### src/rtl/fetch_pkg.sv
// Shared types and constants for the instruction fetch stage.
package fetch_pkg;

    typedef enum logic [1:0] {
        ST_BOOT  = 2'd0,
        ST_RUN   = 2'd1,
        ST_FAULT = 2'd2
    } state_t;

    typedef enum logic [1:0] {
        FAULT_NONE     = 2'b00,
        FAULT_MISALIGN = 2'b01,
        FAULT_RANGE    = 2'b10
    } fault_t;

    localparam logic [31:0] NOP_INST           = 32'h0000_0013;
    localparam logic [31:0] DEFAULT_RESET_PC   = 32'h0000_0000;
    localparam int          DEFAULT_IMEM_WORDS = 8192;

endpackage

### src/rtl/pc_next.sv
// Next-PC mux (redirect / +4 / hold) plus alignment and range checks on
// both the current PC and the redirect target. Purely combinational.
module pc_next
    import fetch_pkg::*;
#(
    parameter int IMEM_WORDS = DEFAULT_IMEM_WORDS
) (
    input  logic [31:0] pc,
    input  logic [31:0] redirect_pc,
    input  logic        sel_redirect,
    input  logic        sel_advance,
    output logic [31:0] next_pc,
    output logic        pc_bad_align,
    output logic        pc_bad_range,
    output logic        target_bad_align,
    output logic        target_bad_range
);

    // 33-bit limit so a 4 GiB memory size cannot overflow the compare.
    localparam logic [32:0] LIMIT = 33'(IMEM_WORDS) << 2;

    assign pc_bad_align     = |pc[1:0];
    assign pc_bad_range     = {1'b0, pc} >= LIMIT;
    assign target_bad_align = |redirect_pc[1:0];
    assign target_bad_range = {1'b0, redirect_pc} >= LIMIT;

    always_comb begin
        next_pc = pc;
        if (sel_redirect) begin
            next_pc = redirect_pc;
        end else if (sel_advance) begin
            next_pc = pc + 32'd4;
        end
    end

endmodule

### src/rtl/fetch_stage.sv
// Single-entry instruction fetch stage with redirect flush, stall hold,
// valid/ready handoff to decode and sticky fetch-fault reporting.
module fetch_stage
    import fetch_pkg::*;
#(
    parameter logic [31:0] RESET_PC   = DEFAULT_RESET_PC,
    parameter int          IMEM_WORDS = DEFAULT_IMEM_WORDS
) (
    input  logic        i_clk,
    input  logic        i_rst_n,
    input  logic        i_stall,
    input  logic        i_redirect,
    input  logic [31:0] i_redirect_pc,
    output logic [31:0] o_imem_addr,
    input  logic [31:0] i_imem_inst,
    output logic [31:0] o_inst,
    output logic [31:0] o_pc,
    output logic [31:0] o_pc4,
    output logic        o_valid,
    input  logic        i_ready,
    output logic [1:0]  o_fault,
    output logic [31:0] o_fault_pc,
    output logic [31:0] o_fetch_cnt
);

    state_t      state_reg, state_next;
    fault_t      fault_reg, fault_next;
    logic [31:0] pc_reg;
    logic [31:0] inst_reg, inst_next;
    logic [31:0] opc_reg, opc_next;
    logic        valid_reg, valid_next;
    logic [31:0] fault_pc_reg, fault_pc_next;
    logic [31:0] cnt_reg, cnt_next;

    logic        sel_redirect;
    logic        sel_advance;
    logic [31:0] next_pc;
    logic        pc_bad_align;
    logic        pc_bad_range;
    logic        target_bad_align;
    logic        target_bad_range;
    logic        accept;

    pc_next #(
        .IMEM_WORDS(IMEM_WORDS)
    ) u_pc_next (
        .pc              (pc_reg),
        .redirect_pc     (i_redirect_pc),
        .sel_redirect    (sel_redirect),
        .sel_advance     (sel_advance),
        .next_pc         (next_pc),
        .pc_bad_align    (pc_bad_align),
        .pc_bad_range    (pc_bad_range),
        .target_bad_align(target_bad_align),
        .target_bad_range(target_bad_range)
    );

    assign accept = valid_reg && i_ready;

    always_ff @(posedge i_clk or negedge i_rst_n) begin
        if (!i_rst_n) begin
            state_reg    <= ST_BOOT;
            pc_reg       <= RESET_PC;
            inst_reg     <= NOP_INST;
            opc_reg      <= 32'd0;
            valid_reg    <= 1'b0;
            fault_reg    <= FAULT_NONE;
            fault_pc_reg <= 32'd0;
            cnt_reg      <= 32'd0;
        end else begin
            state_reg    <= state_next;
            pc_reg       <= next_pc;
            inst_reg     <= inst_next;
            opc_reg      <= opc_next;
            valid_reg    <= valid_next;
            fault_reg    <= fault_next;
            fault_pc_reg <= fault_pc_next;
            cnt_reg      <= cnt_next;
        end
    end

    always_comb begin
        state_next    = state_reg;
        inst_next     = inst_reg;
        opc_next      = opc_reg;
        valid_next    = valid_reg;
        fault_next    = fault_reg;
        fault_pc_next = fault_pc_reg;
        // An accept always counts, even when the same edge flushes.
        cnt_next      = cnt_reg + {31'd0, accept};
        sel_redirect  = 1'b0;
        sel_advance   = 1'b0;

        case (state_reg)
            ST_BOOT: begin
                state_next = ST_RUN;
            end
            ST_RUN: begin
                if (i_redirect) begin
                    valid_next = 1'b0;
                    if (target_bad_align) begin
                        state_next    = ST_FAULT;
                        fault_next    = FAULT_MISALIGN;
                        fault_pc_next = i_redirect_pc;
                    end else begin
                        // Out-of-range targets are caught when fetched next cycle.
                        sel_redirect = 1'b1;
                    end
                end else if (!i_stall && (!valid_reg || i_ready)) begin
                    if (pc_bad_align || pc_bad_range) begin
                        state_next    = ST_FAULT;
                        fault_next    = pc_bad_align ? FAULT_MISALIGN : FAULT_RANGE;
                        fault_pc_next = pc_reg;
                        valid_next    = 1'b0;
                    end else begin
                        sel_advance = 1'b1;
                        inst_next   = i_imem_inst;
                        opc_next    = pc_reg;
                        valid_next  = 1'b1;
                    end
                end
            end
            ST_FAULT: begin
                valid_next = 1'b0;
                if (i_redirect && !target_bad_align && !target_bad_range) begin
                    state_next    = ST_RUN;
                    fault_next    = FAULT_NONE;
                    fault_pc_next = 32'd0;
                    sel_redirect  = 1'b1;
                end
            end
            default: begin
                state_next = ST_BOOT;
                valid_next = 1'b0;
            end
        endcase
    end

    assign o_imem_addr = pc_reg;
    assign o_inst      = inst_reg;
    assign o_pc        = opc_reg;
    assign o_pc4       = opc_reg + 32'd4;
    assign o_valid     = valid_reg;
    assign o_fault     = fault_reg;
    assign o_fault_pc  = fault_pc_reg;
    assign o_fetch_cnt = cnt_reg;

endmodule
### config.mk
export PLATFORM = asap7
export DESIGN_NAME = fetch_stage
export DESIGN_NICKNAME = d
export VERILOG_FILES = /design/src/rtl/fetch_pkg.sv /design/src/rtl/pc_next.sv /design/src/rtl/fetch_stage.sv
export SDC_FILE = /design/constraint.sdc
export NUM_CORES = 1
export LEC_CHECK = 0
export ABC_CLOCK_PERIOD_IN_PS = 340
export BUFFER_PORTS_ARGS = -buffer_cell BUFx2_ASAP7_75t_R
export CAP_MARGIN = 10
export CORE_MARGIN = 1
export CORE_UTILIZATION = 40
export CORNER = TC
export DETAILED_ROUTE_END_ITERATION = 16
export PLACE_DENSITY = 0.67
export SLEW_MARGIN = 5
export SYNTH_ARGS = -nofsm -noshare
export SYNTH_HDL_FRONTEND = slang
export SYNTH_SLANG_ARGS = --single-unit
### constraint.sdc
# times in ps, capacitances in fF
create_clock -name i_clk -period 340 [get_ports i_clk]
set_input_delay 68 -clock i_clk [delete_from_list [all_inputs] [get_ports i_clk]]
set_output_delay 68 -clock i_clk [all_outputs]
set_load 2 [all_outputs]
==> results of run 1 <==
path summary, 6_finish.rpt:
path                                           start                           to  slack, ps  cells past startpoint
hold / removal                     i_redirect_pc[22]  o_imem_addr[22]$_DFFE_PN0P_          6                      2
hold reg to reg            o_fault_pc[7]$_DFFE_PN0P_    o_fault_pc[7]$_DFFE_PN0P_         57                      1
setup / recovery                 o_pc[4]$_DFFE_PN0P_                    o_pc4[28]       -102                      6
max in group asynchronous                    i_rst_n    o_fetch_cnt[15]$_DFF_PN0_        210                      3
setup reg to reg            o_fetch_cnt[8]$_DFF_PN0_    o_fetch_cnt[20]$_DFF_PN0_         15                      5
min in group asynchronous                    i_rst_n   o_fault_pc[20]$_DFFE_PN0P_         13                      2
Yosys cell counts (all sizes together) (6+ instances only):
library cell / number / share of area [%]
OA21: 20 / 1.6
OA211: 19 / 1.8
AND2: 33 / 2.3
INV: 187 / 6.5
OR2: 16 / 1.1
OAI22: 17 / 2.0
AO21: 84 / 5.9
NOR2: 43 / 3.0
AND3: 21 / 1.5
DFFASRHQN: 161 / 49
NAND2: 28 / 2.0
OAI21: 18 / 1.7
OR4: 22 / 1.8
XNOR2: 51 / 6.5
AND5: 6 / 0.56
AO22: 10 / 1.0
OR5: 9 / 0.84
AND4: 40 / 3.3
OR3: 41 / 2.9
AOI21: 6 / 0.56
BUF: 52 / 3.0
layout make-up:
type | count | area [µm²]
multi-input combinational | 497 | 52.6
sequential | 161 | 61.0
timing repair buffer | 372 | 30.6
clock inverter | 10 | 1.12
inverter | 187 | 8.19
fill | 1657 | 141
tie | 167 | 7.30
clock buffer | 22 | 4.07
tap | 130 | 3.79
per-stage QoR:
| step | setup slack [ps] | TNS, ps | std cells | cell area [µm²] |
|---|---|---|---|---|
| 5_1_grt | -116 | -2477 | 1546 | 169 |
| 3_5_place_dp | -26.3 | -222 | 1470 | 158 |
| 6_report | -102 | -2112 | 1546 | 169 |
| 4_1_cts | -106 | -2173 | 1535 | 167 |
| 3_3_place_gp | -23.9 | -181 | 1470 | 158 |
| 2_1_floorplan | -38.9 | -318 | 1064 | 133 |
what timing repair did:
action | 4_1_cts | 5_1_grt
pin swaps | 22 | 6
hold buffers | 24 | 10
endpoints found under the hold margin | 28 | 10
gates resized for setup | 42 | 13
gates cloned | 0 | 0
endpoints found under the setup margin | 26 | 29
setup buffers | 9 | 1
per-layer routing:
layer,vias up,track usage (%),wire (µm),part of all wire [%]
M5,0,2.47,120,3.9
M7,-,0,0,0
M2,5560,21.0,1120,36
M1,3778,-,-,-
M6,0,0,0,0
M3,652,20.1,1560,50
M4,175,3.55,310,10
cell usage in the layout, fill, tap and decap left out, types with 40 or more instances in the layout:
| cell | instances |
|---|---|
| BUFx2 | 264 |
| INVx1 | 186 |
| AO21x1 | 84 |
| TIEHIx1 | 161 |
| AND4x1 | 40 |
| NOR2x1 | 43 |
| XNOR2x2 | 50 |
| DFFASRHQNx1 | 161 |
| BUFx3 | 78 |
| OR3x1 | 40 |
worst max-delay path, cell delays in order (launching register included):
cell,delay [ps]
DFFASRHQNx1,62
OR5x1,54
OR3x1,35
OR3x2,48
OR4x1,42
XNOR2x2,31
BUFx6f,16
power breakdown:
part	internal, mW	switching [mW]
clock	0.258	0.222
sequential	0.657	0.105
combinational	0.474	0.481
total	1.39	0.809
kinds of logic after synthesis:
kind of cell / after synthesis / synth area share (%)
AOI/OAI and AO/OA: 181 / 15.4
and+or+nand+nor: 264 / 19.8
DFF: 161 / 48.6
xor gates and xnor gates: 52 / 6.66
other: 2 / 0.0697
buffers and inverters: 239 / 9.54
==> impl_metrics.ini, run 1 <==
[timing]
fin_ws_ps = -102
whs_ps = 5.79
fin_crit_sh_pct = 130
worst_pin_slew_ps = 140
relSlewSlack_pct = 56.2
fmax_ghz = 2.26
rsz0062_at_grt = yes
finalHoldViolCount = 0
finalSetupViolations = 27
fin_crit_ps = 442
maxSlewViolCount = 0
final.setup_skew_ps = 7.29

[die]
std_cell_rows = 65
die_h_um = 19.7
fp.dieArea_um2 = 389
die_x_um = 19.7
coreArea_um2 = 310
start_util_pct = 40.5
ioPinCount = 264

[clocking]
numClockSinks = 161
root_buffer = BUFx4
clock_path_buffers = 2
worstSkewPairLatency_ps = 87
clk_pin_slew_worst_paths_ps = 19
cts_tree = done
cts_buffers = 17
cts.htree.levels = 4

[grt]
grt_max_degree = 50
grt_usage_pct = 9.65
grt_pass1_wl_mm = 4.80
grt_pass1_vias = 9281
grt-ovfl-total = 0

[power]
finalPower_mw = 2.20
peakVddDrop_mv = 3.76
power_density_nw_per_um2 = 13000
power_leakage_nw = 142

[placed_design]
port_buffers = 257
dp_hpwl_mm = 2.45
gp_congestion = 0.569

[yosys]
ys_types = 31
ys_warn_count = 1
synth_cells = 899
ys.flop_type = DFFASRHQNx1
synth-seq-area-share_pct = 48.6
synth_seq_cells = 161
netlist_area_um2 = 126
async_reset_ff_share_pct = 100
avgSynthCellArea_um2 = 0.140

[finish]
antenna_cells = 0
final_util_pct = 54.4
nets = 1472
area_delta_synth_final_pct = 34.4
final_layout_size_suffix_gt1_share_pct = 38.8

[status]
violations = negative setup slack
status = finished, violations left

[setup_path]
worst_ep_required_time_ps = 272
worstPathMaxFanout = 8
crit_type = flip-flop to output pin
cp.arrival_ps = 374
start_kind = flip-flop
end_kind = output pin

[detailed_routing]
ant_nets = 0
drt_pass1_iterations = 3
drc = 0
vias = 10200
totalWireLength_mm = 3.11
wl_per_cell_um = 2.01
drt-vias-per-instance = 6.58
dr.first_iter.drc_count = 263

[worst_hold_path]
hold_class = primary input to flip-flop

[flow_run]
cap_violations = 0
No activity file was read; power rests on OpenSTA's default activity.
==> inputs of run 2 (changes only) <==
==> constraint.sdc (replaced) <==
# times in ps, capacitances in fF
create_clock -name i_clk -period 340 [get_ports i_clk]
set_input_delay 34 -clock i_clk [delete_from_list [all_inputs] [get_ports i_clk]]
set_output_delay 34 -clock i_clk [all_outputs]
set_load 2 [all_outputs]
==> run 2 against run 1 <==
The flow still finishes with violations (negative setup slack). Die area stayed put. Sequential share of layout area decreased by 1.5 points. Cell area rose by 4.3%. Non-clock buffer count increased by 109. Clock skew grew 0.15 ps. Utilization is 2.4 points higher. Clock-buffer cell count up 1. Wire length rose by 5.6%.
==> impl_metrics.ini, run 2 (synthesis results as in run 1) <==
[status]
status = finished, violations left
violations = negative setup slack

[detailed_routing]
drt_pass1_iterations = 4
wl_per_cell_um = 1.98
dr.first_iter.drc_count = 243
ant_nets = 0
drt-vias-per-instance = 6.48
drc = 0
totalWireLength_mm = 3.28
vias = 10700

[placed_design]
port_buffers = 257
dp_hpwl_mm = 2.40
gp_congestion = 0.576

[setup_path]
start_kind = flip-flop
cp-startpoint = o_pc[5]$_DFFE_PN0P_
cp_cell_sequence = OR5x1 -> OR3x1 -> OR3x2 -> OR4x1 -> XNOR2x2 -> BUFx3
crit_buf_inv = 1
crit_type = flip-flop to output pin
end_kind = output pin
crit_cells = 6
worst_ep_required_time_ps = 306
critPathTopFamily = simple AND/OR/NAND/NOR gates
r2r_cells = 7
worstPathMaxFanout = 8
rrSetupSlack_ps = 8
r2r_end = o_inst[20]$_DFFE_PN0P_
endpoint = o_pc4[28]
critical-path-slowest-cell = DFFASRHQNx1
r2r-start = state_reg[0]$_DFFE_PN0P_
cp.arrival_ps = 383
max_stage_delay_ps = 61

[die]
std_cell_rows = 65
fp.dieArea_um2 = 389
ioPinCount = 264
die_h_um = 19.7
die_x_um = 19.7
coreArea_um2 = 310
start_util_pct = 40.5

[timing]
rsz0062_at_grt = yes
finalHoldViolCount = 0
setup_tns_ps = -1409
worst_pin_slew_ps = 256
whs_ps = 4.62
fin_ws_ps = -77.0
finalSetupViolations = 24
fin_crit_ps = 417
fmax_ghz = 2.40
maxSlewViolCount = 0
fin_crit_sh_pct = 123
relSlewSlack_pct = 19.9
final.setup_skew_ps = 7.44

[finish]
area_delta_synth_final_pct = 40.2
final-seq-area_um2 = 61.0
antenna_cells = 0
final_util_pct = 56.8
final_common_cell = BUFx2
nets = 1581
most-common-layout-cells = 394 x BUFx2, 186 x INVx1, 161 x DFFASRHQNx1, 161 x TIEHIx1, 84 x AO21x1
fillers = 1637
final_layout_size_suffix_gt1_share_pct = 43.3
multi_input_area_um2 = 52.6

[clocking]
clk_pin_slew_worst_paths_ps = 19
worstSkewPairLatency_ps = 87
cts.htree.levels = 4
clock_path_buffers = 2
numClockSinks = 161
cts_tree = done
root_buffer = BUFx4
cts_buffers = 17

[power]
power_leakage_nw = 147
power_density_nw_per_um2 = 12800
peakVddDrop_mv = 3.81

[flow_run]
cap_violations = 0

[grt]
grt_max_degree = 62
grt_pass1_wl_mm = 5.06
grt-ovfl-total = 0
grt_usage_pct = 10.2
grt_pass1_vias = 9898

[worst_hold_path]
hold_class = primary input to flip-flop
[run 2: cell types whose count changed in the layout (fill, tap and decap cells not counted), sizes merged]
cell     delta
BUF       +110
CKINVDC     -1
[run 2: stage by stage]
step | instances | instance area [µm²] | worst slack (ps) | power [mW]
2_1_floorplan | 1064 | 133 | -4.93 | 1.38
3_3_place_gp | 1452 | 157 | 12.3 | 1.67
3_5_place_dp | 1452 | 157 | 7.59 | 1.68
4_1_cts | 1647 | 175 | -78.7 | 2.25
5_1_grt | 1655 | 176 | -89.3 | 2.32
6_report | 1655 | 176 | -77.0 | 2.25
[run 2: final cells by class]
type                       count  share of cell area (%)
tie                          167                    4.15
timing repair buffer         481                    21.5
inverter                     187                    4.66
sequential                   161                    34.7
tap                          130                    2.15
multi-input combinational    497                    29.9
clock buffer                  23                    2.50
clock inverter                 9                   0.480
[run 2: tightest hold or removal path: stages]
cell and delay [ps]:
BUFx2 15, BUFx2 19, BUFx2 19, AO21x1 20
[run 2: repair_timing]
action                                 in CTS  in global routing
endpoints found under the hold margin     119                  6
setup endpoints to repair                  24                 52
gates cloned                                0                  0
setup buffers                               8                  2
hold buffers                              155                  6
resized for setup                          36                 11
pin swaps                                  22                 10
[run 2: power by group]
part / switching, mW / internal (mW)
Sequential: 0.106 / 0.657
Clock: 0.228 / 0.278
Combinational: 0.491 / 0.487
[run 2: how the worst min path moves through the flow]
stage / to / start / slack [ps] / cells after the start
6_report: o_imem_addr[18]$_DFFE_PN0P_ / i_redirect_pc[18] / 5 / 4
5_1_grt: o_imem_addr[20]$_DFFE_PN0P_ / i_redirect_pc[20] / 0.3 / 4
4_1_cts: o_inst[21]$_DFFE_PN0P_ / i_imem_inst[21] / 0.1 / 4
3_5_place_dp: o_fault_pc[3]$_DFFE_PN0P_ / o_fault_pc[3]$_DFFE_PN0P_ / 59 / 1
3_3_place_gp: o_fault_pc[7]$_DFFE_PN0P_ / o_fault_pc[7]$_DFFE_PN0P_ / 59 / 1
2_1_floorplan: o_inst[0]$_DFFE_PN1P_ / i_rst_n / 7 / 0
[run 2: routing by layer]
metal  routed length [µm]  GRT usage (%)
M2                   1150           22.4
M3                   1640           21.4
M4                    344           3.07
M5                    143           2.79
M6                      0              0
M7                      2         0.0728
==> inputs of run 3 (changes only) <==
--- a/config.mk
+++ b/config.mk
@@ -13,6 +13,7 @@
 export CORNER = TC
 export DETAILED_ROUTE_END_ITERATION = 16
 export PLACE_DENSITY = 0.67
+export SETUP_SLACK_MARGIN = 10.0
 export SLEW_MARGIN = 5
 export SYNTH_ARGS = -nofsm -noshare
 export SYNTH_HDL_FRONTEND = slang
==> run 3 against run 2 <==
The flow still finishes with violations (negative setup slack). Clock skew is 0.69 ps lower. Non-clock buffer count increased by 18. Maximum frequency up 0.18%. Critical endpoint unchanged. Largest cell class unchanged.
==> impl_metrics.ini, run 3 (synthesis results as in run 1) <==
[grt]
grt-ovfl-total = 0
grt_usage_pct = 10.2
grt_pass1_vias = 9872
grt_max_degree = 71
grt_pass1_wl_mm = 5.03

[clocking]
root_buffer = BUFx4
clk_pin_slew_worst_paths_ps = 19
cts_buffers = 17
worstSkewPairLatency_ps = 87
cts_tree = done
clock_path_buffers = 2
cts.htree.levels = 4
numClockSinks = 161

[timing]
fin_crit_ps = 416
final.setup_skew_ps = 6.75
setup_tns_ps = -1275
fin_ws_ps = -76.3
relSlewSlack_pct = 53.9
whs_ps = 4.20
finalSetupViolations = 24
fmax_ghz = 2.40
rsz0062_at_grt = yes
worst_pin_slew_ps = 147
fin_crit_sh_pct = 122
maxSlewViolCount = 0
finalHoldViolCount = 0

[finish]
design_area_um2 = 178
fillers = 1596
most-common-layout-cells = 397 x BUFx2, 187 x INVx1, 161 x DFFASRHQNx1, 161 x TIEHIx1, 84 x AO21x1
final_util_pct = 57.4
final_layout_size_suffix_gt1_share_pct = 43.9
area_delta_synth_final_pct = 41.8
final_common_cell = BUFx2
nets = 1599
antenna_cells = 0
final_cells = 1673

[setup_path]
start_kind = flip-flop
cp_cell_sequence = OR5x1 -> OR3x1 -> OR3x2 -> OR4x1 -> XNOR2x2 -> BUFx3
critical-path-slowest-cell = DFFASRHQNx1
cp.arrival_ps = 382
end_kind = output pin
worstPathMaxFanout = 7
rrSetupSlack_ps = 13
crit_buf_inv = 1
max_stage_delay_ps = 62
worst_ep_required_time_ps = 306
critPathTopFamily = simple AND/OR/NAND/NOR gates
crit_type = flip-flop to output pin

[die]
std_cell_rows = 65
fp.dieArea_um2 = 389
die_h_um = 19.7
start_util_pct = 40.5
coreArea_um2 = 310
ioPinCount = 264
die_x_um = 19.7

[power]
power_density_nw_per_um2 = 12600
power_leakage_nw = 150
peakVddDrop_mv = 4.65

[detailed_routing]
drc = 0
dr.first_iter.drc_count = 355
ant_nets = 0
drt_pass1_iterations = 4
totalWireLength_mm = 3.32
drt-vias-per-instance = 6.42
vias = 10700
wl_per_cell_um = 1.98

[placed_design]
placedCellCount = 1458
port_buffers = 257
placed_area_um2 = 157
dp_hpwl_mm = 2.41
gp_congestion = 0.567

[status]
violations = negative setup slack
status = finished, violations left

[worst_hold_path]
hold_class = primary input to flip-flop

[flow_run]
cap_violations = 0
[run 3: layout make-up]
| cell class | count | area, µm² | share of cell area (%) |
|---|---|---|---|
| multi-input cells | 497 | 52.5 | 29.5 |
| well taps | 130 | 3.79 | 2.13 |
| tie cells | 167 | 7.30 | 4.10 |
| inverters | 187 | 8.18 | 4.60 |
| clock buffers | 20 | 3.92 | 2.20 |
| flip-flops and latches | 161 | 61.0 | 34.3 |
| repair buffers | 499 | 39.6 | 22.3 |
| clock inverters | 12 | 1.60 | 0.901 |
[run 3: final timing paths]
kind | startpoint | end | cells after the start
max | o_pc[6]$_DFFE_PN0P_ | o_pc4[28] | 6
min | i_redirect_pc[10] | o_imem_addr[10]$_DFFE_PN0P_ | 4
max reg2reg | o_imem_addr[21]$_DFFE_PN0P_ | o_pc[6]$_DFFE_PN0P_ | 6
min reg2reg | o_fault_pc[3]$_DFFE_PN0P_ | o_fault_pc[3]$_DFFE_PN0P_ | 1
max in group asynchronous | i_rst_n | o_pc[3]$_DFFE_PN0P_ | 5
min in group asynchronous | i_rst_n | o_fault_pc[19]$_DFFE_PN0P_ | 5
[run 3: worst register-to-register path, stage by stage, from the launching register on]
cell         delay, ps
DFFASRHQNx1         69
AND4x1              42
AND4x1              43
NAND3x1             15
BUFx10              33
NAND2x1             77
OA21x2              27
[run 3: per-stage QoR]
step	setup WS, ps	total power, mW
floorplan	-4.93	1.38
global placement	11.2	1.67
detailed placement	7.74	1.68
CTS	-79.5	2.22
global route	-87.9	2.32
finish	-76.3	2.24
[run 3: power by group]
part	internal [mW]	switching [mW]	total (mW)	leakage, nW
Clock	0.257	0.238	0.495	7.28
Combinational	0.489	0.494	0.983	114
Sequential	0.657	0.104	0.761	28.7
[run 3: timing repair]
item	4_1_cts	5_1_grt
setup buffers	7	11
resized for setup	34	14
setup endpoints to repair	24	41
hold endpoints to repair	98	21
hold buffers	147	19
pin swaps	19	14
[run 3: routing by layer]
layer	wire [µm]	global-route usage [%]	vias up
M1	-	-	4033
M2	1150	22.2	5789
M3	1670	21.1	748
M4	354	3.16	179
M5	145	3.11	0
M6	0	0	0
M7	0	0	-
